Note: the PDK is modified. The flow below ran on ASAP7 with modified .lib files, in which the cells' delays, pin capacitances and power were randomly rescaled. The results are therefore not those of the original ASAP7. The other PDK files (.lef, .gds, wire RC) are unchanged.

[src/rtl/elevator_sequencer.sv]
`default_nettype none
// ============================================================================
// Module   : elevator_sequencer
// Purpose  : Sequential controller for a 3-floor single-car elevator. Latches
//            hall/car calls, tracks car position, door and direction, times
//            door dwell and travel, and serves calls in SCAN order.
// Ports    : clk, reset_n (async active-low)
//            button_up/button_down/button_in [2:0] : call buttons per floor
//            floor[1:0], half                      : car position
//            door_open, dir[1:0]                   : door / travel direction
//            pending_up/down/in [2:0]              : latched calls
//            busy                                  : not idle
// Revision : 1.0 - initial release
// ============================================================================
module elevator_sequencer #(
   parameter int DOOR_CYCLES   = 4,
   parameter int TRAVEL_CYCLES = 2
) (
   input  logic       clk,
   input  logic       reset_n,
   input  logic [2:0] button_up,
   input  logic [2:0] button_down,
   input  logic [2:0] button_in,
   output logic [1:0] floor,
   output logic       half,
   output logic       door_open,
   output logic [1:0] dir,
   output logic [2:0] pending_up,
   output logic [2:0] pending_down,
   output logic [2:0] pending_in,
   output logic       busy
);

   localparam int c_DOOR_W   = $clog2(DOOR_CYCLES + 1);
   localparam int c_TRAVEL_W = $clog2(TRAVEL_CYCLES + 1);
   localparam logic [c_DOOR_W-1:0]   c_DOOR_LOAD   = c_DOOR_W'(DOOR_CYCLES);
   localparam logic [c_DOOR_W-1:0]   c_DOOR_ONE    = c_DOOR_W'(1);
   localparam logic [c_TRAVEL_W-1:0] c_TRAVEL_LOAD = c_TRAVEL_W'(TRAVEL_CYCLES);
   localparam logic [c_TRAVEL_W-1:0] c_TRAVEL_ONE  = c_TRAVEL_W'(1);

   localparam logic [1:0] c_DIR_STOP = 2'b00;
   localparam logic [1:0] c_DIR_UP   = 2'b01;
   localparam logic [1:0] c_DIR_DOWN = 2'b10;

   typedef enum logic [1:0] {
      ST_AT_FLOOR = 2'd0,
      ST_OPEN     = 2'd1,
      ST_MOVE     = 2'd2
   } state_t;

   state_t                r_state;
   logic [1:0]            r_floor;
   logic                  r_half;
   logic                  r_door_open;
   logic [1:0]            r_dir;
   logic [2:0]            r_pend_up;
   logic [2:0]            r_pend_down;
   logic [2:0]            r_pend_in;
   logic [c_DOOR_W-1:0]   r_door_timer;
   logic [c_TRAVEL_W-1:0] r_travel_timer;

   logic [2:0] w_btn_up, w_btn_down;
   logic [2:0] w_req, w_here;
   logic       w_above, w_below, w_ahead;
   logic [1:0] w_eff_dir;
   logic       w_stop;
   logic [2:0] w_clr_up, w_clr_down;
   logic [2:0] w_hold_up, w_hold_down, w_hold_in;
   logic       w_hold;
   logic [2:0] w_set_up, w_set_down, w_set_in;

   // No up call exists at the top floor, no down call at the bottom floor.
   assign w_btn_up   = button_up   & 3'b011;
   assign w_btn_down = button_down & 3'b110;

   assign w_req  = r_pend_in | r_pend_up | r_pend_down;
   assign w_here = 3'b001 << r_floor;

   always_comb begin
      w_above = 1'b0;
      w_below = 1'b0;
      case (r_floor)
         2'd0: w_above = |w_req[2:1];
         2'd1: begin
            w_above = w_req[2];
            w_below = w_req[0];
         end
         2'd2: w_below = |w_req[1:0];
         default: ;
      endcase
   end

   assign w_ahead   = (r_dir == c_DIR_UP)   ? w_above :
                      (r_dir == c_DIR_DOWN) ? w_below : 1'b0;
   assign w_eff_dir = w_ahead ? r_dir : c_DIR_STOP;

   // A hall call is served only if the car will not be leaving against it.
   assign w_clr_up   = (w_eff_dir != c_DIR_DOWN) ? w_here : 3'b000;
   assign w_clr_down = (w_eff_dir != c_DIR_UP)   ? w_here : 3'b000;
   assign w_stop     = |((r_pend_in & w_here) | (r_pend_up & w_clr_up) |
                         (r_pend_down & w_clr_down));

   // While the door is open, a press that would be served here keeps the
   // door open instead of being latched.
   assign w_hold_in   = button_in & w_here;
   assign w_hold_up   = (r_dir != c_DIR_DOWN) ? (w_btn_up & w_here)   : 3'b000;
   assign w_hold_down = (r_dir != c_DIR_UP)   ? (w_btn_down & w_here) : 3'b000;
   assign w_hold      = (r_state == ST_OPEN) &&
                        (|(w_hold_in | w_hold_up | w_hold_down));

   assign w_set_in   = (r_state == ST_OPEN) ? (button_in  & ~w_hold_in)   : button_in;
   assign w_set_up   = (r_state == ST_OPEN) ? (w_btn_up   & ~w_hold_up)   : w_btn_up;
   assign w_set_down = (r_state == ST_OPEN) ? (w_btn_down & ~w_hold_down) : w_btn_down;

   always_ff @(posedge clk or negedge reset_n) begin
      if (!reset_n) begin
         r_state        <= ST_AT_FLOOR;
         r_floor        <= 2'd0;
         r_half         <= 1'b0;
         r_door_open    <= 1'b0;
         r_dir          <= c_DIR_STOP;
         r_pend_up      <= 3'b000;
         r_pend_down    <= 3'b000;
         r_pend_in      <= 3'b000;
         r_door_timer   <= '0;
         r_travel_timer <= '0;
      end else begin
         r_pend_up   <= r_pend_up   | w_set_up;
         r_pend_down <= r_pend_down | w_set_down;
         r_pend_in   <= r_pend_in   | w_set_in;
         case (r_state)
            ST_AT_FLOOR: begin
               if (w_stop) begin
                  r_state      <= ST_OPEN;
                  r_door_open  <= 1'b1;
                  r_dir        <= w_eff_dir;
                  r_door_timer <= c_DOOR_LOAD;
                  // A new press on this edge wins over the clear.
                  r_pend_in    <= (r_pend_in   & ~w_here)     | w_set_in;
                  r_pend_up    <= (r_pend_up   & ~w_clr_up)   | w_set_up;
                  r_pend_down  <= (r_pend_down & ~w_clr_down) | w_set_down;
               end else if (w_eff_dir != c_DIR_STOP) begin
                  r_state        <= ST_MOVE;
                  r_travel_timer <= c_TRAVEL_LOAD;
               end else if (w_above) begin
                  r_dir          <= c_DIR_UP;
                  r_state        <= ST_MOVE;
                  r_travel_timer <= c_TRAVEL_LOAD;
               end else if (w_below) begin
                  r_dir          <= c_DIR_DOWN;
                  r_state        <= ST_MOVE;
                  r_travel_timer <= c_TRAVEL_LOAD;
               end else begin
                  r_dir <= c_DIR_STOP;
               end
            end
            ST_OPEN: begin
               if (w_hold) begin
                  r_door_timer <= c_DOOR_LOAD;
               end else if (r_door_timer <= c_DOOR_ONE) begin
                  r_door_timer <= '0;
                  r_door_open  <= 1'b0;
                  r_state      <= ST_AT_FLOOR;
               end else begin
                  r_door_timer <= r_door_timer - 1'b1;
               end
            end
            ST_MOVE: begin
               if (r_travel_timer <= c_TRAVEL_ONE) begin
                  if (!r_half) begin
                     r_half         <= 1'b1;
                     r_travel_timer <= c_TRAVEL_LOAD;
                  end else begin
                     r_half         <= 1'b0;
                     r_travel_timer <= '0;
                     r_state        <= ST_AT_FLOOR;
                     if (r_dir == c_DIR_UP && r_floor < 2'd2)
                        r_floor <= r_floor + 1'b1;
                     else if (r_dir == c_DIR_DOWN && r_floor > 2'd0)
                        r_floor <= r_floor - 1'b1;
                  end
               end else begin
                  r_travel_timer <= r_travel_timer - 1'b1;
               end
            end
            default: r_state <= ST_AT_FLOOR;
         endcase
      end
   end

   assign floor        = r_floor;
   assign half         = r_half;
   assign door_open    = r_door_open;
   assign dir          = r_dir;
   assign pending_up   = r_pend_up;
   assign pending_down = r_pend_down;
   assign pending_in   = r_pend_in;
   assign busy         = (r_state != ST_AT_FLOOR) || (|w_req);

endmodule
`default_nettype wire

[config.mk]
export PLATFORM = asap7
export DESIGN_NAME = elevator_sequencer
export DESIGN_NICKNAME = d
export VERILOG_FILES = /design/src/rtl/elevator_sequencer.sv
export SDC_FILE = /design/constraint.sdc
export NUM_CORES = 1
export LEC_CHECK = 0
export ABC_CLOCK_PERIOD_IN_PS = 540
export BC_NLDM_LIB_FILES = /design/modified/asap7sc7p5t_AO_RVT_FF_nldm_211120.lib /design/modified/asap7sc7p5t_INVBUF_RVT_FF_nldm_220122.lib /design/modified/asap7sc7p5t_OA_RVT_FF_nldm_211120.lib /design/modified/asap7sc7p5t_SIMPLE_RVT_FF_nldm_211120.lib /design/modified/asap7sc7p5t_SEQ_RVT_FF_nldm_220123.lib
export CAP_MARGIN = 15
export CORE_ASPECT_RATIO = 1.75
export CORE_MARGIN = 3
export CORE_UTILIZATION = 60
export CORNER = BC
export DETAILED_ROUTE_END_ITERATION = 8
export DONT_BUFFER_PORTS = 1
export PLACE_DENSITY = 0.87
export SKIP_CTS_REPAIR_TIMING = 1
export SLEW_MARGIN = 20
export SYNTH_ARGS = -nofsm -noshare
export SYNTH_HDL_FRONTEND = slang
export SYNTH_SLANG_ARGS = --single-unit
[constraint.sdc]
# times in ps, capacitances in fF
create_clock -name clk -period 540 [get_ports clk]
set_input_delay 108 -clock clk [delete_from_list [all_inputs] [get_ports clk]]
set_output_delay 108 -clock clk [all_outputs]
set_load 10 [all_outputs]
[asap7_excerpts/config.mk]
# Some lines of asap7/config.mk
# A value set with ?= is a default, which the design's own settings replace.
export DONT_USE_CELLS          = *x1p*_ASAP7* *xp*_ASAP7*
export DONT_USE_CELLS          += SDF* ICG*
export PLACE_DENSITY ?= 0.60
export MIN_ROUTING_LAYER       ?= M2
export MIN_CLK_ROUTING_LAYER   ?= M4
export MAX_ROUTING_LAYER       ?= M7
[asap7_excerpts/tech.lef]
# Some lines of asap7/lef/asap7_tech_1x_201209.lef
LAYER M1
  TYPE ROUTING ;
  DIRECTION VERTICAL ;
  PITCH 0.036 ;
  WIDTH 0.018 ;
END M1
LAYER M2
  TYPE ROUTING ;
  DIRECTION HORIZONTAL ;
  WIDTH 0.018 ;
  PITCH 0.045 0.036 ;
END M2
LAYER M3
  TYPE ROUTING ;
  DIRECTION VERTICAL ;
  PITCH 0.036 ;
  WIDTH 0.018 ;
END M3
LAYER M4
  TYPE ROUTING ;
  DIRECTION HORIZONTAL ;
  PITCH 0.048 ;
  WIDTH 0.024 ;
END M4
LAYER M5
  TYPE ROUTING ;
  DIRECTION VERTICAL ;
  PITCH 0.048 ;
  WIDTH 0.024 ;
END M5
LAYER M6
  TYPE ROUTING ;
  DIRECTION HORIZONTAL ;
  PITCH 0.064 ;
  WIDTH 0.032 ;
END M6
LAYER M7
  TYPE ROUTING ;
  DIRECTION VERTICAL ;
  PITCH 0.064 ;
  WIDTH 0.032 ;
  TYPE ROUTING ;
  DIRECTION VERTICAL ;
END M7
# Some lines of asap7/lef/asap7sc7p5t_28_R_1x_220121a.lef
SITE asap7sc7p5t
  CLASS CORE ;
  SIZE 0.054 BY 0.270 ;
END asap7sc7p5t
[asap7_excerpts/setRC.tcl]
# Some lines of asap7/setRC.tcl
# kohm/um and fF/um, for estimates until the routed wires are extracted.
set_layer_rc -layer M2 -resistance 4.62311E-02 -capacitance 1.84542E-01
set_layer_rc -layer M3 -resistance 3.63251E-02 -capacitance 1.53955E-01
set_layer_rc -layer M4 -resistance 2.03083E-02 -capacitance 1.89434E-01
set_layer_rc -layer M5 -resistance 1.93005E-02 -capacitance 1.71593E-01
set_layer_rc -layer M6 -resistance 1.18619E-02 -capacitance 1.76146E-01
set_layer_rc -layer M7 -resistance 1.25311E-02 -capacitance 1.47030E-01
set_wire_rc -signal -resistance 3.23151E-02 -capacitance 1.73323E-01
set_wire_rc -clock -resistance 5.13971E-02 -capacitance 1.44549E-01
[asap7_excerpts/modified/cells.lib]
/* modified .lib (not the original values) */
/* Excerpt of the modified library that the flow read. It holds, for a selection of cell families,
   the type with the most total area after synthesis of the first run. It also covers part of the
   worst setup path after synthesis of the first run. Delay tables are given for some arcs of that
   path, cut to the rows and columns near its slews and loads. Where several tables fit an arc's
   edges, the slowest sets its delay; tables that set no delay on this path are left out. Further
   tables are examples, with their first few index points only. Units and nominal conditions, the
   same in each file, are given once. Everything else is left out. */
/* /design/modified/asap7sc7p5t_AO_RVT_FF_nldm_211120.lib (modified) */
library (asap7sc7p5t_AO_RVT_FF_nldm_211120) {
  delay_model : table_lookup;
  capacitive_load_unit (1,ff);
  leakage_power_unit : "1pW";
  time_unit : "1ps";
  voltage_unit : "1V";
  nom_voltage : 0.77;
  lu_table_template (delay_template_7x7_x1) {
    variable_1 : input_net_transition;
    variable_2 : total_output_net_capacitance;
  }
  power_lut_template (power_template_7x7_x1) {
    variable_1 : input_transition_time;
    variable_2 : total_output_net_capacitance;
  }
  cell (AO21x1_ASAP7_75t_R) {
    area : 0.08748;
    leakage_power () {
      value : 109.9;
    }
    pin (Y) {
      direction : output;
      function : "(A1 * A2) + (B)";
      internal_power () {
        related_pin : "B";
        when : "(!A1 * !A2)";
        rise_power (power_template_7x7_x1) {
          index_1 ("5, 10");
          index_2 ("0.72, 1.44, 2.88");
          values ( \
            "0.155704, 0.163029, 0.169381", \
            "0.148228, 0.154255, 0.16083" \
          );
        }
      }
    }
    pin (A1) {
      direction : input;
      capacitance : 0.564207;
      rise_capacitance : 0.564207;
      fall_capacitance : 0.556553;
    }
    pin (A2) {
      direction : input;
      capacitance : 0.577097;
      rise_capacitance : 0.577097;
      fall_capacitance : 0.576941;
    }
    pin (B) {
      direction : input;
      capacitance : 0.577361;
      rise_capacitance : 0.570404;
      fall_capacitance : 0.577361;
    }
  }
  cell (AO221x1_ASAP7_75t_R) {
    area : 0.1458;
    pin (Y) {
      direction : output;
      function : "(A1 * A2) + (B1 * B2) + (C)";
      timing () {
        related_pin : "A2";
        timing_sense : positive_unate;
        timing_type : combinational;
        when : "(A1 * !B1 * !B2 * !C)";
        cell_rise (delay_template_7x7_x1) {
          index_1 ("10, 20");
          index_2 ("1.44, 2.88, 5.76");
          values ( \
            "33.9548, 40.3623, 51.9919", \
            "36.773, 43.1445, 54.77" \
          );
        }
      }
    }
    pin (A1) {
      direction : input;
      capacitance : 0.477202;
      rise_capacitance : 0.470361;
      fall_capacitance : 0.477202;
    }
    pin (A2) {
      direction : input;
      capacitance : 0.446093;
      rise_capacitance : 0.443505;
      fall_capacitance : 0.446093;
    }
    pin (B1) {
      direction : input;
      capacitance : 0.519096;
      rise_capacitance : 0.519083;
      fall_capacitance : 0.519096;
    }
    pin (B2) {
      direction : input;
      capacitance : 0.489203;
      rise_capacitance : 0.489203;
      fall_capacitance : 0.484585;
    }
    pin (C) {
      direction : input;
      capacitance : 0.486315;
      rise_capacitance : 0.479286;
      fall_capacitance : 0.486315;
    }
  }
}
/* /design/modified/asap7sc7p5t_INVBUF_RVT_FF_nldm_220122.lib (modified) */
library (asap7sc7p5t_INVBUF_RVT_FF_nldm_211120) {
  lu_table_template (delay_template_7x7_x1) {
    variable_1 : input_net_transition;
    variable_2 : total_output_net_capacitance;
  }
  cell (BUFx4f_ASAP7_75t_R) {
    area : 0.11664;
    pin (Y) {
      direction : output;
      function : "A";
      timing () {
        related_pin : "A";
        timing_sense : positive_unate;
        timing_type : combinational;
        cell_rise (delay_template_7x7_x1) {
          index_1 ("20, 40, 80");
          index_2 ("5.76, 11.52");
          values ( \
            "18.2506, 22.2241", \
            "21.7425, 25.8041", \
            "26.2925, 30.3744" \
          );
        }
      }
    }
    pin (A) {
      direction : input;
      capacitance : 0.959156;
      rise_capacitance : 0.959156;
      fall_capacitance : 0.958663;
    }
  }
  cell (BUFx6f_ASAP7_75t_R) {
    area : 0.1458;
    leakage_power () {
      value : 302.679;
    }
    pin (Y) {
      direction : output;
      function : "A";
    }
    pin (A) {
      direction : input;
      capacitance : 1.17318;
      rise_capacitance : 1.17318;
      fall_capacitance : 1.17007;
    }
  }
  cell (INVx1_ASAP7_75t_R) {
    area : 0.04374;
    leakage_power () {
      value : 36.204;
    }
    pin (Y) {
      direction : output;
      function : "!A";
      timing () {
        related_pin : "A";
        timing_sense : negative_unate;
        timing_type : combinational;
        cell_rise (delay_template_7x7_x1) {
          index_1 ("40, 80");
          index_2 ("5.76, 11.52");
          values ( \
            "55.0955, 82.5853", \
            "74.1659, 107.448" \
          );
        }
      }
    }
    pin (A) {
      direction : input;
      capacitance : 0.64953;
      rise_capacitance : 0.649494;
      fall_capacitance : 0.64953;
    }
  }
}
/* /design/modified/asap7sc7p5t_OA_RVT_FF_nldm_211120.lib (modified) */
library (asap7sc7p5t_OA_RVT_FF_nldm_211120) {
  lu_table_template (delay_template_7x7_x1) {
    variable_1 : input_net_transition;
    variable_2 : total_output_net_capacitance;
  }
  power_lut_template (power_template_7x7_x1) {
    variable_1 : input_transition_time;
    variable_2 : total_output_net_capacitance;
  }
  cell (OA211x2_ASAP7_75t_R) {
    area : 0.11664;
    pin (Y) {
      direction : output;
      function : "(A1 * B * C) + (A2 * B * C)";
      timing () {
        related_pin : "A1";
        timing_sense : positive_unate;
        timing_type : combinational;
        cell_rise (delay_template_7x7_x1) {
          index_1 ("10, 20, 40");
          index_2 ("1.44, 2.88, 5.76");
          values ( \
            "37.4017, 42.4215, 51.0381", \
            "42.3218, 47.4635, 56.0477", \
            "50.4025, 55.6157, 64.3021" \
          );
        }
      }
    }
    pin (A1) {
      direction : input;
      capacitance : 0.595283;
      rise_capacitance : 0.590303;
      fall_capacitance : 0.595283;
    }
    pin (A2) {
      direction : input;
      capacitance : 0.627461;
      rise_capacitance : 0.627074;
      fall_capacitance : 0.627461;
    }
    pin (B) {
      direction : input;
      capacitance : 0.480719;
      rise_capacitance : 0.480719;
      fall_capacitance : 0.47332;
    }
    pin (C) {
      direction : input;
      capacitance : 0.491987;
      rise_capacitance : 0.491987;
      fall_capacitance : 0.483056;
    }
  }
  cell (OA21x2_ASAP7_75t_R) {
    area : 0.10206;
    leakage_power () {
      value : 210.74;
    }
    pin (Y) {
      direction : output;
      function : "(A1 * B) + (A2 * B)";
      internal_power () {
        related_pin : "B";
        when : "(!A1 * A2)";
        rise_power (power_template_7x7_x1) {
          index_1 ("5, 10, 20");
          index_2 ("1.44, 2.88, 5.76");
          values ( \
            "0.307329, 0.321551, 0.3374", \
            "0.298978, 0.312257, 0.328948", \
            "0.292246, 0.301748, 0.307601" \
          );
        }
      }
    }
    pin (A1) {
      direction : input;
      capacitance : 0.680193;
      rise_capacitance : 0.671132;
      fall_capacitance : 0.680193;
    }
    pin (A2) {
      direction : input;
      capacitance : 0.713339;
      rise_capacitance : 0.713339;
      fall_capacitance : 0.713263;
    }
    pin (B) {
      direction : input;
      capacitance : 0.699953;
      rise_capacitance : 0.699953;
      fall_capacitance : 0.692177;
    }
  }
}
/* /design/modified/asap7sc7p5t_SIMPLE_RVT_FF_nldm_211120.lib (modified) */
library (asap7sc7p5t_SIMPLE_RVT_FF_nldm_250407) {
  lu_table_template (delay_template_7x7) {
    variable_1 : input_net_transition;
    variable_2 : total_output_net_capacitance;
  }
  cell (AND2x2_ASAP7_75t_R) {
    area : 0.08748;
    cell_leakage_power : 93.2173;
    leakage_power () {
      value : 93.2173;
    }
    pin (Y) {
      direction : output;
      function : "(A * B)";
      timing () {
        related_pin : "A";
        timing_sense : positive_unate;
        timing_type : combinational;
        cell_rise (delay_template_7x7) {
          index_1 ("5, 10");
          index_2 ("1.44, 2.88, 5.76");
          values ( \
            "14.3666, 16.8266, 21.0701", \
            "15.3255, 17.7832, 22.0211" \
          );
        }
      }
    }
    pin (A) {
      direction : input;
      capacitance : 0.661667;
      rise_capacitance : 0.661667;
      fall_capacitance : 0.648456;
    }
    pin (B) {
      direction : input;
      capacitance : 0.675103;
      rise_capacitance : 0.674083;
      fall_capacitance : 0.675103;
    }
  }
  cell (NAND2x1_ASAP7_75t_R) {
    area : 0.08748;
    cell_leakage_power : 77.4042;
    leakage_power () {
      value : 77.4042;
    }
    pin (Y) {
      direction : output;
      function : "(!A) + (!B)";
      timing () {
        related_pin : "A";
        timing_sense : negative_unate;
        timing_type : combinational;
        cell_rise (delay_template_7x7) {
          index_1 ("5, 10");
          index_2 ("0.72, 1.44");
          values ( \
            "9.61613, 12.0989", \
            "11.6485, 14.1462" \
          );
        }
      }
    }
    pin (A) {
      direction : input;
      capacitance : 1.19767;
      rise_capacitance : 1.19767;
      fall_capacitance : 1.16029;
    }
    pin (B) {
      direction : input;
      capacitance : 1.19941;
      rise_capacitance : 1.19762;
      fall_capacitance : 1.19941;
    }
  }
  cell (NOR2x1_ASAP7_75t_R) {
    area : 0.08748;
    cell_leakage_power : 82.1125;
    leakage_power () {
      value : 82.1125;
    }
    pin (Y) {
      direction : output;
      function : "(!A * !B)";
      timing () {
        related_pin : "A";
        timing_sense : negative_unate;
        timing_type : combinational;
        cell_rise (delay_template_7x7) {
          index_1 ("5, 10");
          index_2 ("0.72, 1.44");
          values ( \
            "8.23732, 10.5307", \
            "9.71692, 12.0835" \
          );
        }
      }
    }
    pin (A) {
      direction : input;
      capacitance : 0.980496;
      rise_capacitance : 0.947475;
      fall_capacitance : 0.980496;
    }
    pin (B) {
      direction : input;
      capacitance : 0.993771;
      rise_capacitance : 0.993771;
      fall_capacitance : 0.992007;
    }
  }
  cell (OR2x2_ASAP7_75t_R) {
    area : 0.08748;
    pin (Y) {
      direction : output;
      function : "(A) + (B)";
      timing () {
        related_pin : "A";
        timing_sense : positive_unate;
        timing_type : combinational;
        cell_rise (delay_template_7x7) {
          index_1 ("10, 20");
          index_2 ("1.44, 2.88, 5.76");
          values ( \
            "20.5977, 23.6517, 29.0594", \
            "24.4217, 27.4755, 32.8689" \
          );
        }
      }
    }
    pin (A) {
      direction : input;
      capacitance : 0.57986;
      rise_capacitance : 0.567126;
      fall_capacitance : 0.57986;
    }
    pin (B) {
      direction : input;
      capacitance : 0.577762;
      rise_capacitance : 0.577762;
      fall_capacitance : 0.577186;
    }
  }
  cell (OR3x1_ASAP7_75t_R) {
    area : 0.08748;
    cell_leakage_power : 77.9032;
    leakage_power () {
      value : 77.9032;
    }
    pin (Y) {
      direction : output;
      function : "(A) + (B) + (C)";
    }
    pin (A) {
      direction : input;
      capacitance : 0.660232;
      rise_capacitance : 0.660232;
      fall_capacitance : 0.658992;
    }
    pin (B) {
      direction : input;
      capacitance : 0.619319;
      rise_capacitance : 0.607475;
      fall_capacitance : 0.619319;
    }
    pin (C) {
      direction : input;
      capacitance : 0.652731;
      rise_capacitance : 0.639495;
      fall_capacitance : 0.652731;
    }
  }
  cell (TIEHIx1_ASAP7_75t_R) {
    area : 0.04374;
    cell_leakage_power : 0.873494;
    leakage_power () {
      value : 0.873494;
    }
    pin (H) {
      direction : output;
      function : "1";
    }
  }
  cell (XNOR2x2_ASAP7_75t_R) {
    area : 0.16038;
    cell_leakage_power : 242.353;
    leakage_power () {
      value : 242.353;
    }
    pin (Y) {
      direction : output;
      function : "(A * B) + (!A * !B)";
      timing () {
        related_pin : "A";
        timing_sense : non_unate;
        timing_type : combinational;
        cell_rise (delay_template_7x7) {
          index_1 ("5, 10");
          index_2 ("1.44, 2.88, 5.76");
          values ( \
            "22.8088, 25.303, 29.7809", \
            "24.0798, 26.5799, 31.0532" \
          );
        }
      }
    }
    pin (A) {
      direction : input;
      capacitance : 0.930726;
      rise_capacitance : 0.925214;
      fall_capacitance : 0.930726;
    }
    pin (B) {
      direction : input;
      capacitance : 0.872332;
      rise_capacitance : 0.872332;
      fall_capacitance : 0.789667;
    }
  }
}
/* /design/modified/asap7sc7p5t_SEQ_RVT_FF_nldm_220123.lib (modified) */
library (asap7sc7p5t_SEQ_RVT_FF_nldm_220123) {
  lu_table_template (delay_template_7x7) {
    variable_1 : input_net_transition;
    variable_2 : total_output_net_capacitance;
  }
  power_lut_template (passive_power_template_7x1) {
    variable_1 : input_transition_time;
  }
  cell (DFFASRHQNx1_ASAP7_75t_R) {
    area : 0.37908;
    leakage_power () {
      value : 200.205;
    }
    pin (QN) {
      direction : output;
      function : "IQN";
      timing () {
        related_pin : "CLK";
        timing_sense : non_unate;
        timing_type : rising_edge;
        cell_fall (delay_template_7x7) {
          index_1 ("5, 10");
          index_2 ("1.44, 2.88");
          values ( \
            "75.2197, 86.9673", \
            "78.0789, 89.8278" \
          );
        }
      }
    }
    pin (CLK) {
      direction : input;
      capacitance : 0.533341;
      rise_capacitance : 0.533341;
      fall_capacitance : 0.533135;
      internal_power () {
        when : "(!D * !RESETN * !SETN * !QN)";
        rise_power (passive_power_template_7x1) {
          index_1 ("5, 10, 20");
          values ( \
            "0.30105, 0.296694, 0.292475" \
          );
        }
      }
    }
    pin (D) {
      direction : input;
      capacitance : 0.660835;
      rise_capacitance : 0.660835;
      fall_capacitance : 0.657742;
    }
    pin (RESETN) {
      direction : input;
      capacitance : 0.851084;
      rise_capacitance : 0.851084;
      fall_capacitance : 0.848321;
    }
    pin (SETN) {
      direction : input;
      capacitance : 1.23433;
      rise_capacitance : 1.23184;
      fall_capacitance : 1.23433;
    }
    ff (IQN,IQNN) {
      clear : "!SETN";
      clocked_on : "CLK";
      next_state : "!D";
      preset : "!RESETN";
    }
  }
}
# results with the modified .lib
Cells and area after synthesis of the first run, for the excerpt's cell types
Cells by type: DFFASRHQNx1 (count 22, area 8.340 um^2); OA21x2 (count 14, area 1.429 um^2); AO21x1 (count 13, area 1.137 um^2); NAND2x1 (count 11, area 0.962 um^2); OR3x1 (count 11, area 0.962 um^2); AND2x2 (count 9, area 0.787 um^2); INVx1 (count 17, area 0.744 um^2); OA211x2 (count 6, area 0.700 um^2); XNOR2x2 (count 3, area 0.481 um^2); OR2x2 (count 5, area 0.437 um^2); AO221x1 (count 2, area 0.292 um^2); BUFx6f (count 2, area 0.292 um^2); BUFx4f (count 2, area 0.233 um^2); NOR2x1 (count 2, area 0.175 um^2); TIEHIx1 (count 1, area 0.044 um^2); types not in the excerpt (24) (count 45, area 5.599 um^2); all cells (count 165, area 22.614 um^2).

Cell delays on the worst setup path before layout of the first run
No wires, ideal clock.

Path type: register to register. Clock arrival at the launching flip-flop: 0.0 ps.

Arcs: DFFASRHQNx1 (timing arc CLK->QN, edges rise->fall, input slew 0.0 ps, fanout 3, output load 2.48 fF, arc delay 80.8 ps); INVx1 (timing arc A->Y, edges fall->rise, input slew 45.9 ps, fanout 3, output load 11.31 fF, arc delay 85.2 ps); OA21x2 (timing arc A1->Y, edges rise->rise, input slew 131.1 ps, fanout 2, output load 1.02 fF, arc delay 60.2 ps); AO221x1 (timing arc A2->Y, edges rise->rise, input slew 19.1 ps, fanout 2, output load 1.67 fF, arc delay 37.5 ps); BUFx4f (timing arc A->Y, edges rise->rise, input slew 22.2 ps, fanout 10, output load 9.42 fF, arc delay 21.2 ps); OA211x2 (timing arc A1->Y, edges rise->rise, input slew 16.9 ps, fanout 1, output load 0.57 fF, arc delay 37.7 ps); OR2x2 (timing arc A->Y, edges rise->rise, input slew 14.0 ps, fanout 1, output load 0.66 fF, arc delay 20.5 ps).

Arrival time: 343.1 ps. Data required time: 512.4 ps. Slack: 169.3 ps.

# results with the modified .lib
==> results of run 1 <==
## power breakdown
part / total, mW / switching, mW / internal, mW / leakage (nW)
Sequential: 0.0877 / 0.0180 / 0.0696 / 2.72
Clock: 0.0456 / 0.0211 / 0.0245 / 0.530
Combinational: 0.214 / 0.121 / 0.0925 / 13.8
Total: 0.347 / 0.160 / 0.187 / 17.1
## cell usage in the layout, fill, tap and decap left out, types with 3 or more instances in the layout
cell type,instances
AND4x1,3
BUFx2,3
OA21x2,14
OR2x2,5
DFFASRHQNx1,22
AND2x2,9
OAI21x1,7
AO22x1,5
XNOR2x2,3
OR3x1,11
INVx1,17
AO21x1,13
NAND2x1,11
TIEHIx1,22
BUFx3,8
AOI21x1,3
AND3x1,7
OA211x2,6
## path summary, 6_finish.rpt
kind,to,slack [ps],cells after the start
hold reg to reg,pending_down[1],80,1
setup / recovery,r_door_timer[0],83,6
max in group asynchronous,r_travel_timer[0],490,0
hold / removal,pending_up[1],28,0
setup reg to reg,r_door_timer[0],83,6
min in group clk,pending_down[2],60,1
## per-stage QoR
step	worst slack, ps	hold slack, ps
floorplan	169	75.8
global placement	91.5	76.6
detailed placement	89.5	76.6
CTS	84.5	28.1
global route	69.8	25.4
finish	83.0	27.7
## sequential cells by signal (all words and copies together), names as in the netlist, 2 cells and up
signal and cells:
dir 2, pending_in 3, floor 2, pending_down 3, r_door_timer 3, pending_up 3
r_state 2, r_travel_timer 2
## layout make-up
| cell class | count | area (um2) | share of cell area [%] |
|---|---|---|---|
| clock buffer | 4 | 0.539 | 2.12 |
| sequential | 22 | 8.34 | 32.7 |
| tie | 22 | 0.962 | 3.78 |
| multi-input combinational | 113 | 11.9 | 46.7 |
| tap | 58 | 1.69 | 6.64 |
| inverter | 22 | 1.36 | 5.32 |
| timing repair buffer | 8 | 0.700 | 2.75 |
## routing by layer
layer	up-vias	GRT usage (%)
M1	604	-
M2	887	6.22
M3	111	9.30
M4	19	2.76
M5	0	1.07
M6	0	0
M7	-	0
## cell families after synthesis
group / Yosys count
AOI/OAI and AO/OA: 55
and+or+nand+nor: 55
buffers and inverters: 29
DFF: 22
xor gates and xnor gates: 3
other: 1
## worst reg2reg max path: stages (launching register included)
cell         delay, ps
DFFASRHQNx1        112
INVx3               68
AOI211x1            35
AO221x1             45
AO221x1             77
OA21x2              69
OAI22x1             26
==> key figures, run 1 <==
Clock tree
  • Clock Latency Late Sink: 36 ps
  • Worst-path clk slew: 30 ps
  • Total CTS buffers: 3
  • CTS root buf: BUFx2
  • CTS tree: built
  • Num Clock Sinks: 22
  • Htree depth: 1
  • Max Root-Sink Buffers: 2

Setup path
  • CP Data Arrival Time: 466 ps
  • Crit path buffers/inverters: 1
  • CP startpoint kind: register
  • CP Capture Type: register
  • Most used cell, CP: AO221x1
  • Critical-path top delay cell: DFFASRHQNx1
  • Sequence of cells on the critical path: INVx3, AOI211x1, AO221x1, AO221x1, OA21x2, OAI22x1
  • Crit path max-delay family: compound AO/OA/AOI/OAI gates
  • CP max FO: 11
  • WS Path Type: register to register
  • CP max stage delay: 112 ps
  • Setup crit start: floor[1]
  • WP data required: 549 ps
  • Worst r2r src: floor[1]

Logic synthesis
  • Top cell type's share of synthesized area: 36.9%
  • Synth Area per Inst: 0.137 um2
  • Compound-cell area share of the yosys netlist: 27.8%
  • Main combinational cell family by area after synthesis: compound AO/OA/AOI/OAI gates
  • Post-synth top cells: DFFASRHQNx1, INVx1, OA21x2
  • Post-synthesis xor/xnor area fraction: 2.13%
  • Seq/Total Area, Yosys: 36.9%
  • Ys Warns: 1
  • Most common cell in the netlist: DFFASRHQNx1
  • Synth area leaders: DFFASRHQNx1, OA21x2, AO21x1
  • FF+latch count, synth: 22
  • Cell accounting for the most synthesized area: DFFASRHQNx1
  • Simple-Gate Fraction of Synth Area: 22.7%
  • Mapped Area: 22.6 um2
  • Post-synthesis adder-cell area fraction: 0%
  • Post-synth ARST share: 100%
  • Post-synthesis cell type count: 39
  • Synth Instances: 165
  • Primary FF master, synth: DFFASRHQNx1

Detailed routing
  • 1st-iter DRT viols: 47
  • Routed Antenna Nets: 0
  • Wire length on M2: 130 um
  • Max layer used: M5
  • Routed wire length: 493 um
  • WL per Instance: 1.98 um
  • Drt drc: 0
  • M3 routed WL: 274 um
  • Drt pass-1 iters: 2
  • Routed vias/inst: 6.51
  • M4 WL: 76 um
  • Vias: 1621

Global route
  • Largest net degree at the start of global routing: 23
  • Number of global-route vias before repair: 1550
  • GRT Residual Overflow: 0
  • First-pass GRT wire length: 767 um
  • Gr usage total: 4.01%

STA
  • Fin. Hold Viols: 0
  • Minimum clock period after layout: 457 ps
  • Final setup viols: 0
  • Worst slew pin tran: 158 ps
  • Final period util: 84.6%
  • RSZ-0062 raised after global routing: no
  • Setup TNS: 0 ps
  • F_max: 2.19 GHz
  • Slew Limit Fails: 0
  • Slew HR: 50.6%
  • Clk_skew: 3.63 ps

Placement
  • Dpl cells: 245
  • Dpl hpwl: 408 um
  • Area after DPL: 24.9 um2
  • Gp weighted congestion: 0.566
  • IO buf count: 0

Final layout
  • Area added between synthesis and finish: 12.7%
  • Fin area: 25.5 um2
  • Non-Filler Instances: 249
  • Ant. Diodes: 0
  • Layout cell share with drive strength beyond 1: 30.4%
  • Nets: 203
  • Final Core Density: 70.9%
  • Number of fill cells: 189

Min path
  • Worst hold path class: input port to asynchronous set/reset pin

Pwr
  • Worst VDD drop: 4260 uV
  • Total power: 0.347 mW
  • Leak: 17.1 nW
  • Power per cell area: 13600 nW/um2

Floorplan
  • Initial Utilization: 62.9%
  • Core box area: 35.9 um2
  • Die X: 10.6 um
  • Ports: 27
  • Die height: 14.1 um
  • Row count: 29
  • Die area: 150 um2

Outcome
  • Outcome: complete, no violations

Flow run
  • Max Cap Viol: 0
Note: power is estimated with default switching activity, not from simulation.
==> run 2: changes to the inputs <==
ABC_AREA = 1   (was default)
ABC_CLOCK_PERIOD_IN_PS = 460   (was 540)
clock period = 460 ps   (was 540 ps; I/O delays follow)
# results with the modified .lib
==> run 2 against run 1 <==
Critical path depth rose by 7. Clock skew grew 0.35 ps. Setup slack worse by 1.0 ps. Sequential power is 9.0% higher. Sequential share of layout area fell by 1.6 points. Flip-flop and latch count is the same. Final area rose by 5.0%. Count of clock-buffer cells in the layout stayed put. Non-clock buffer count stayed put. Synthesized cell count up 12%. Maximum frequency up 21%. Critical endpoint is now dir[0]. Largest cell class unchanged.
==> key figures, run 2 <==
Outcome
  • Outcome: complete, no violations

Clock tree
  • CTS tree: built
  • Worst-path clk slew: 30 ps
  • Max Root-Sink Buffers: 2
  • Num Clock Sinks: 22
  • Htree depth: 1
  • Clock Latency Late Sink: 36 ps
  • CTS root buf: BUFx2
  • Total CTS buffers: 3

Placement
  • IO buf count: 0
  • Gp weighted congestion: 0.525
  • Place WS: 92.0 ps
  • Dpl hpwl: 422 um

Detailed routing
  • Routed Antenna Nets: 0
  • 1st-iter DRT viols: 40
  • Vias: 1588
  • WL per Instance: 1.80 um
  • Drt drc: 0
  • Routed wire length: 492 um
  • Drt pass-1 iters: 2
  • Routed vias/inst: 5.80

STA
  • Setup TNS: 0 ps
  • Final period util: 82.2%
  • Slew HR: 54.4%
  • RSZ-0062 raised after global routing: no
  • Slew Limit Fails: 0
  • Minimum clock period after layout: 378 ps
  • Hold WS: 11.6 ps
  • Final WS setup: 82.0 ps
  • Worst slew pin tran: 146 ps
  • Fin. Hold Viols: 0
  • F_max: 2.65 GHz
  • Final setup viols: 0
  • Clk_skew: 3.98 ps

Setup path
  • CP startpoint kind: register
  • CP Data Arrival Time: 391 ps
  • CP max FO: 11
  • WP data required: 473 ps
  • WS Path Type: register to register
  • CP Capture Type: register

Floorplan
  • Die height: 14.2 um
  • Ports: 27
  • Die X: 10.7 um
  • Core box area: 36.4 um2
  • Initial Utilization: 64.0%
  • Die area: 152 um2
  • Row count: 29

Pwr
  • Leak: 19.0 nW
  • Worst VDD drop: 4820 uV
  • Power per cell area: 13400 nW/um2

Logic synthesis
  • Post-synth top cells: INVx1, DFFASRHQNx1, NOR2x1
  • Post-synthesis xor/xnor area fraction: 2.76%
  • Most common cell in the netlist: INVx1
  • Mapped Area: 23.3 um2
  • Post-synthesis adder-cell area fraction: 0%
  • Synth area leaders: DFFASRHQNx1, NOR2x1, INVx1
  • Main combinational cell family by area after synthesis: simple AND/OR/NAND/NOR gates
  • Post-synth ARST share: 100%
  • Post-synthesis cell type count: 29
  • Top cell type's share of synthesized area: 35.9%
  • Synth Area per Inst: 0.126 um2
  • Ys Warns: 1
  • Synth Instances: 185
  • Cell accounting for the most synthesized area: DFFASRHQNx1
  • FF+latch count, synth: 22
  • Seq/Total Area, Yosys: 35.9%
  • Simple-Gate Fraction of Synth Area: 36.8%
  • Compound-cell area share of the yosys netlist: 14.4%
  • Primary FF master, synth: DFFASRHQNx1

Flow run
  • Max Cap Viol: 0

Global route
  • First-pass GRT wire length: 778 um
  • Number of global-route vias before repair: 1636
  • GRT Residual Overflow: 0
  • Gr usage total: 3.99%
  • Largest net degree at the start of global routing: 23

Final layout
  • Nets: 228
  • Commonest cells after routing, fill and taps aside: INVx1, DFFASRHQNx1, TIEHIx1, NOR2x1, AND3x1
  • Ant. Diodes: 0
  • Area added between synthesis and finish: 15.0%
  • Layout cell share with drive strength beyond 1: 25.5%
  • Commonest non-fill, non-tap cell in the layout: INVx1

Min path
  • Worst hold path class: input port to asynchronous set/reset pin
-- run 2: changes by cell type in the layout (fill, tap and decap cells not counted), moves of 5 or more --
| cell | previous run | this run |
|---|---|---|
| INVx1 | 17 | 34 |
| NOR2x1 | 2 | 19 |
| OR3x1 | 11 | 0 |
| OA21x2 | 14 | 5 |
| AND3x1 | 7 | 15 |
| NOR2x2 | 0 | 7 |
| OA211x2 | 6 | 0 |
| NOR3x1 | 1 | 6 |
-- run 2: stage by stage --
step	util (%)	cell area [um2]	power (mW)	std cells
4_1_cts	73.6	26.8	0.359	274
2_1_floorplan	-	24.2	0.290	206
6_report	73.6	26.8	0.358	274
3_3_place_gp	72.1	26.2	0.301	270
5_1_grt	73.6	26.8	0.369	274
3_5_place_dp	72.1	26.2	0.307	270
-- run 2: worst max-delay path, stage by stage, from the launching register on --
cell and delay, ps:
DFFASRHQNx1 80, BUFx3 24, INVx8 23, NAND2x2 20, NOR2x1 18, NOR2x2 17
NOR2x2 15, NOR3x1 18, NOR2x2 19, AND3x4 23, NOR2x2 29, NOR2x1 31
AND2x2 24, NOR2x1 9
-- run 2: path summary, 6_finish.rpt --
path                                 start         endpoint  slack, ps  cells past startpoint
max                               floor[1]           dir[0]         82                     13
min in group clk              button_up[0]    pending_up[0]         43                      2
min reg2reg                pending_down[0]  pending_down[0]         74                      1
min                                reset_n         floor[1]         12                      0
max reg2reg                       floor[1]           dir[0]         82                     13
max in group asynchronous          reset_n    pending_up[1]        426                      0
-- run 2: routing by layer --
layer,global-route usage (%),wire (um),vias to the layer above
M6,0,0,0
M4,1.17,34,25
M5,1.73,33,2
M1,-,-,618
M7,0,0,-
M3,9.86,286,85
M2,6.24,137,858
-- run 2: cell families (layout without fill, tap and decap cells) --
family / count (synthesis) / count (layout)
AND/OR/NAND/NOR: 84 / 84
buffers and inverters: 42 / 52
AO/OA/AOI/OAI: 32 / 32
flip-flops: 22 / 22
XOR/XNOR: 4 / 4
other: 1 / 22
-- run 2: cell type report --
class,count,area (um2)
Fill cell,175,9.61
Tie cell,22,0.962
Sequential cell,22,8.34
Timing Repair Buffer,8,0.700
Multi-Input combinational cell,120,12.6
Inverter,40,1.97
Tap cell,58,1.69
Clock buffer,4,0.539
-- run 2: power breakdown --
| group | total, mW | leakage, nW | internal [mW] | switching (mW) |
|---|---|---|---|---|
| Sequential | 0.0956 | 2.66 | 0.0761 | 0.0195 |
| Combinational | 0.209 | 15.8 | 0.0822 | 0.127 |
| Clock | 0.0531 | 0.530 | 0.0287 | 0.0244 |
==> run 3: changes to the inputs <==
ABC_AREA = 0   (was 1)
ABC_CLOCK_PERIOD_IN_PS = 390   (was 460)
clock period = 390 ps   (was 460 ps; I/O delays follow)
# results with the modified .lib
==> run 3 against run 2 <==
Global-route usage up 0.19 points. Critical endpoint is now r_door_timer[0]. Die area down 1.4%. Power up 38%. Final cell count down 5.8%. First-iteration DRC count up 70%.
==> key figures, run 3 (synthesized netlist as in run 1, its figures left out) <==
Final layout
  • Ant. Diodes: 0
  • Layout cell share with drive strength beyond 1: 33.5%
  • Nets: 212
  • Commonest cells after routing, fill and taps aside: DFFASRHQNx1, TIEHIx1, INVx1, BUFx3, OA21x2
  • Area added between synthesis and finish: 16.1%
  • Fin area: 26.3 um2

Placement
  • Dpl hpwl: 421 um
  • IO buf count: 0
  • Area after DPL: 25.6 um2
  • Gp weighted congestion: 0.553

Detailed routing
  • 1st-iter DRT viols: 68
  • Routed Antenna Nets: 0
  • WL per Instance: 1.99 um
  • Routed wire length: 513 um
  • Drt drc: 0
  • Drt pass-1 iters: 2
  • Vias: 1656
  • Routed vias/inst: 6.42

Pwr
  • Leak: 18.2 nW
  • Power per cell area: 18900 nW/um2
  • Worst VDD drop: 6170 uV
  • Internal: 0.269 mW
  • Part of the power in registers: 23.9%
  • Switching share of power: 45.8%
  • Clock power share: 12.7%
  • Sw power: 0.227 mW
  • Logic pwr share: 63.4%

STA
  • Final setup viols: 0
  • Setup TNS: 0 ps
  • Worst slew pin tran: 137 ps
  • Final period util: 95.4%
  • RSZ-0062 raised after global routing: no
  • Slew Limit Fails: 0
  • Slew HR: 57.2%
  • F_max: 2.69 GHz
  • Fin. Hold Viols: 0
  • Minimum clock period after layout: 372 ps
  • Clk_skew: 3.53 ps

Clock tree
  • CTS tree: built
  • Total CTS buffers: 3
  • CTS root buf: BUFx2
  • Max Root-Sink Buffers: 2
  • Worst-path clk slew: 30 ps
  • Clock Latency Late Sink: 36 ps
  • Num Clock Sinks: 22
  • Htree depth: 1

Setup path
  • CP Data Arrival Time: 381 ps
  • WS Path Type: register to register
  • CP max FO: 7
  • WP data required: 399 ps
  • CP startpoint kind: register
  • R2R depth: 6
  • CP Capture Type: register

Flow run
  • Max Cap Viol: 0

Global route
  • First-pass GRT wire length: 812 um
  • Number of global-route vias before repair: 1624
  • GRT Residual Overflow: 0
  • Largest net degree at the start of global routing: 23
  • Gr usage total: 4.18%

Floorplan
  • Ports: 27
  • Initial Utilization: 62.9%
  • Row count: 29
  • Die X: 10.6 um
  • Die area: 150 um2
  • Die height: 14.1 um
  • Core box area: 35.9 um2

Outcome
  • Outcome: complete, no violations

Min path
  • Worst hold path class: input port to asynchronous set/reset pin
[run 3: final timing paths]
check,slack (ps),start,end
hold / removal,22,reset_n,pending_down[2]
max in group asynchronous,343,reset_n,pending_in[1]
min in group clk,30,button_down[2],pending_down[2]
setup / recovery,18,pending_down[1],r_door_timer[0]
hold reg to reg,80,pending_down[1],pending_down[1]
setup reg to reg,18,pending_down[1],r_door_timer[0]
[run 3: area by class of cell]
cell class	count	area, um2
tie	22	0.962
multi-input combinational	113	11.9
sequential	22	8.34
fill	190	9.68
inverter	22	1.36
timing repair buffer	17	1.47
clock buffer	4	0.539
tap	58	1.69
[run 3: power groups by stage]
stage / combinational, mW / clock [mW] / sequential [mW]
final: 0.314 / 0.0628 / 0.119
after CTS: 0.312 / 0.0631 / 0.118
after global routing: 0.325 / 0.0649 / 0.120
after floorplan: 0.287 / 0 / 0.117
after global placement: 0.307 / 0 / 0.119
after detailed placement: 0.311 / 0 / 0.121
[run 3: per-layer routing]
layer / up-vias / routed length [um] / GRT usage, %
M1: 622 / - / -
M2: 894 / 130 / 6.62
M3: 123 / 290 / 9.72
M4: 17 / 78 / 2.76
M5: 0 / 14 / 1.01
M6: 0 / 0 / 0
M7: - / 0 / 0
[run 3: critical path: stages, from the launching register on]
cell and delay, ps:
DFFASRHQNx1 101, AND3x1 29, OR3x1 36, AO21x1 37, AO221x1 61, OA21x2 57, OAI22x1 24
[run 3: metrics by stage]
step,setup WS (ps),util (%),cells,total power [mW],hold slack (ps)
floorplan,19.3,-,186,0.404,46.6
global placement,29.0,71.4,253,0.427,46.6
detailed placement,25.0,71.4,253,0.431,46.6
CTS,21.0,72.9,257,0.493,-1.59
global route,8.72,73.1,258,0.510,21.1
finish,18.0,73.1,258,0.495,21.6
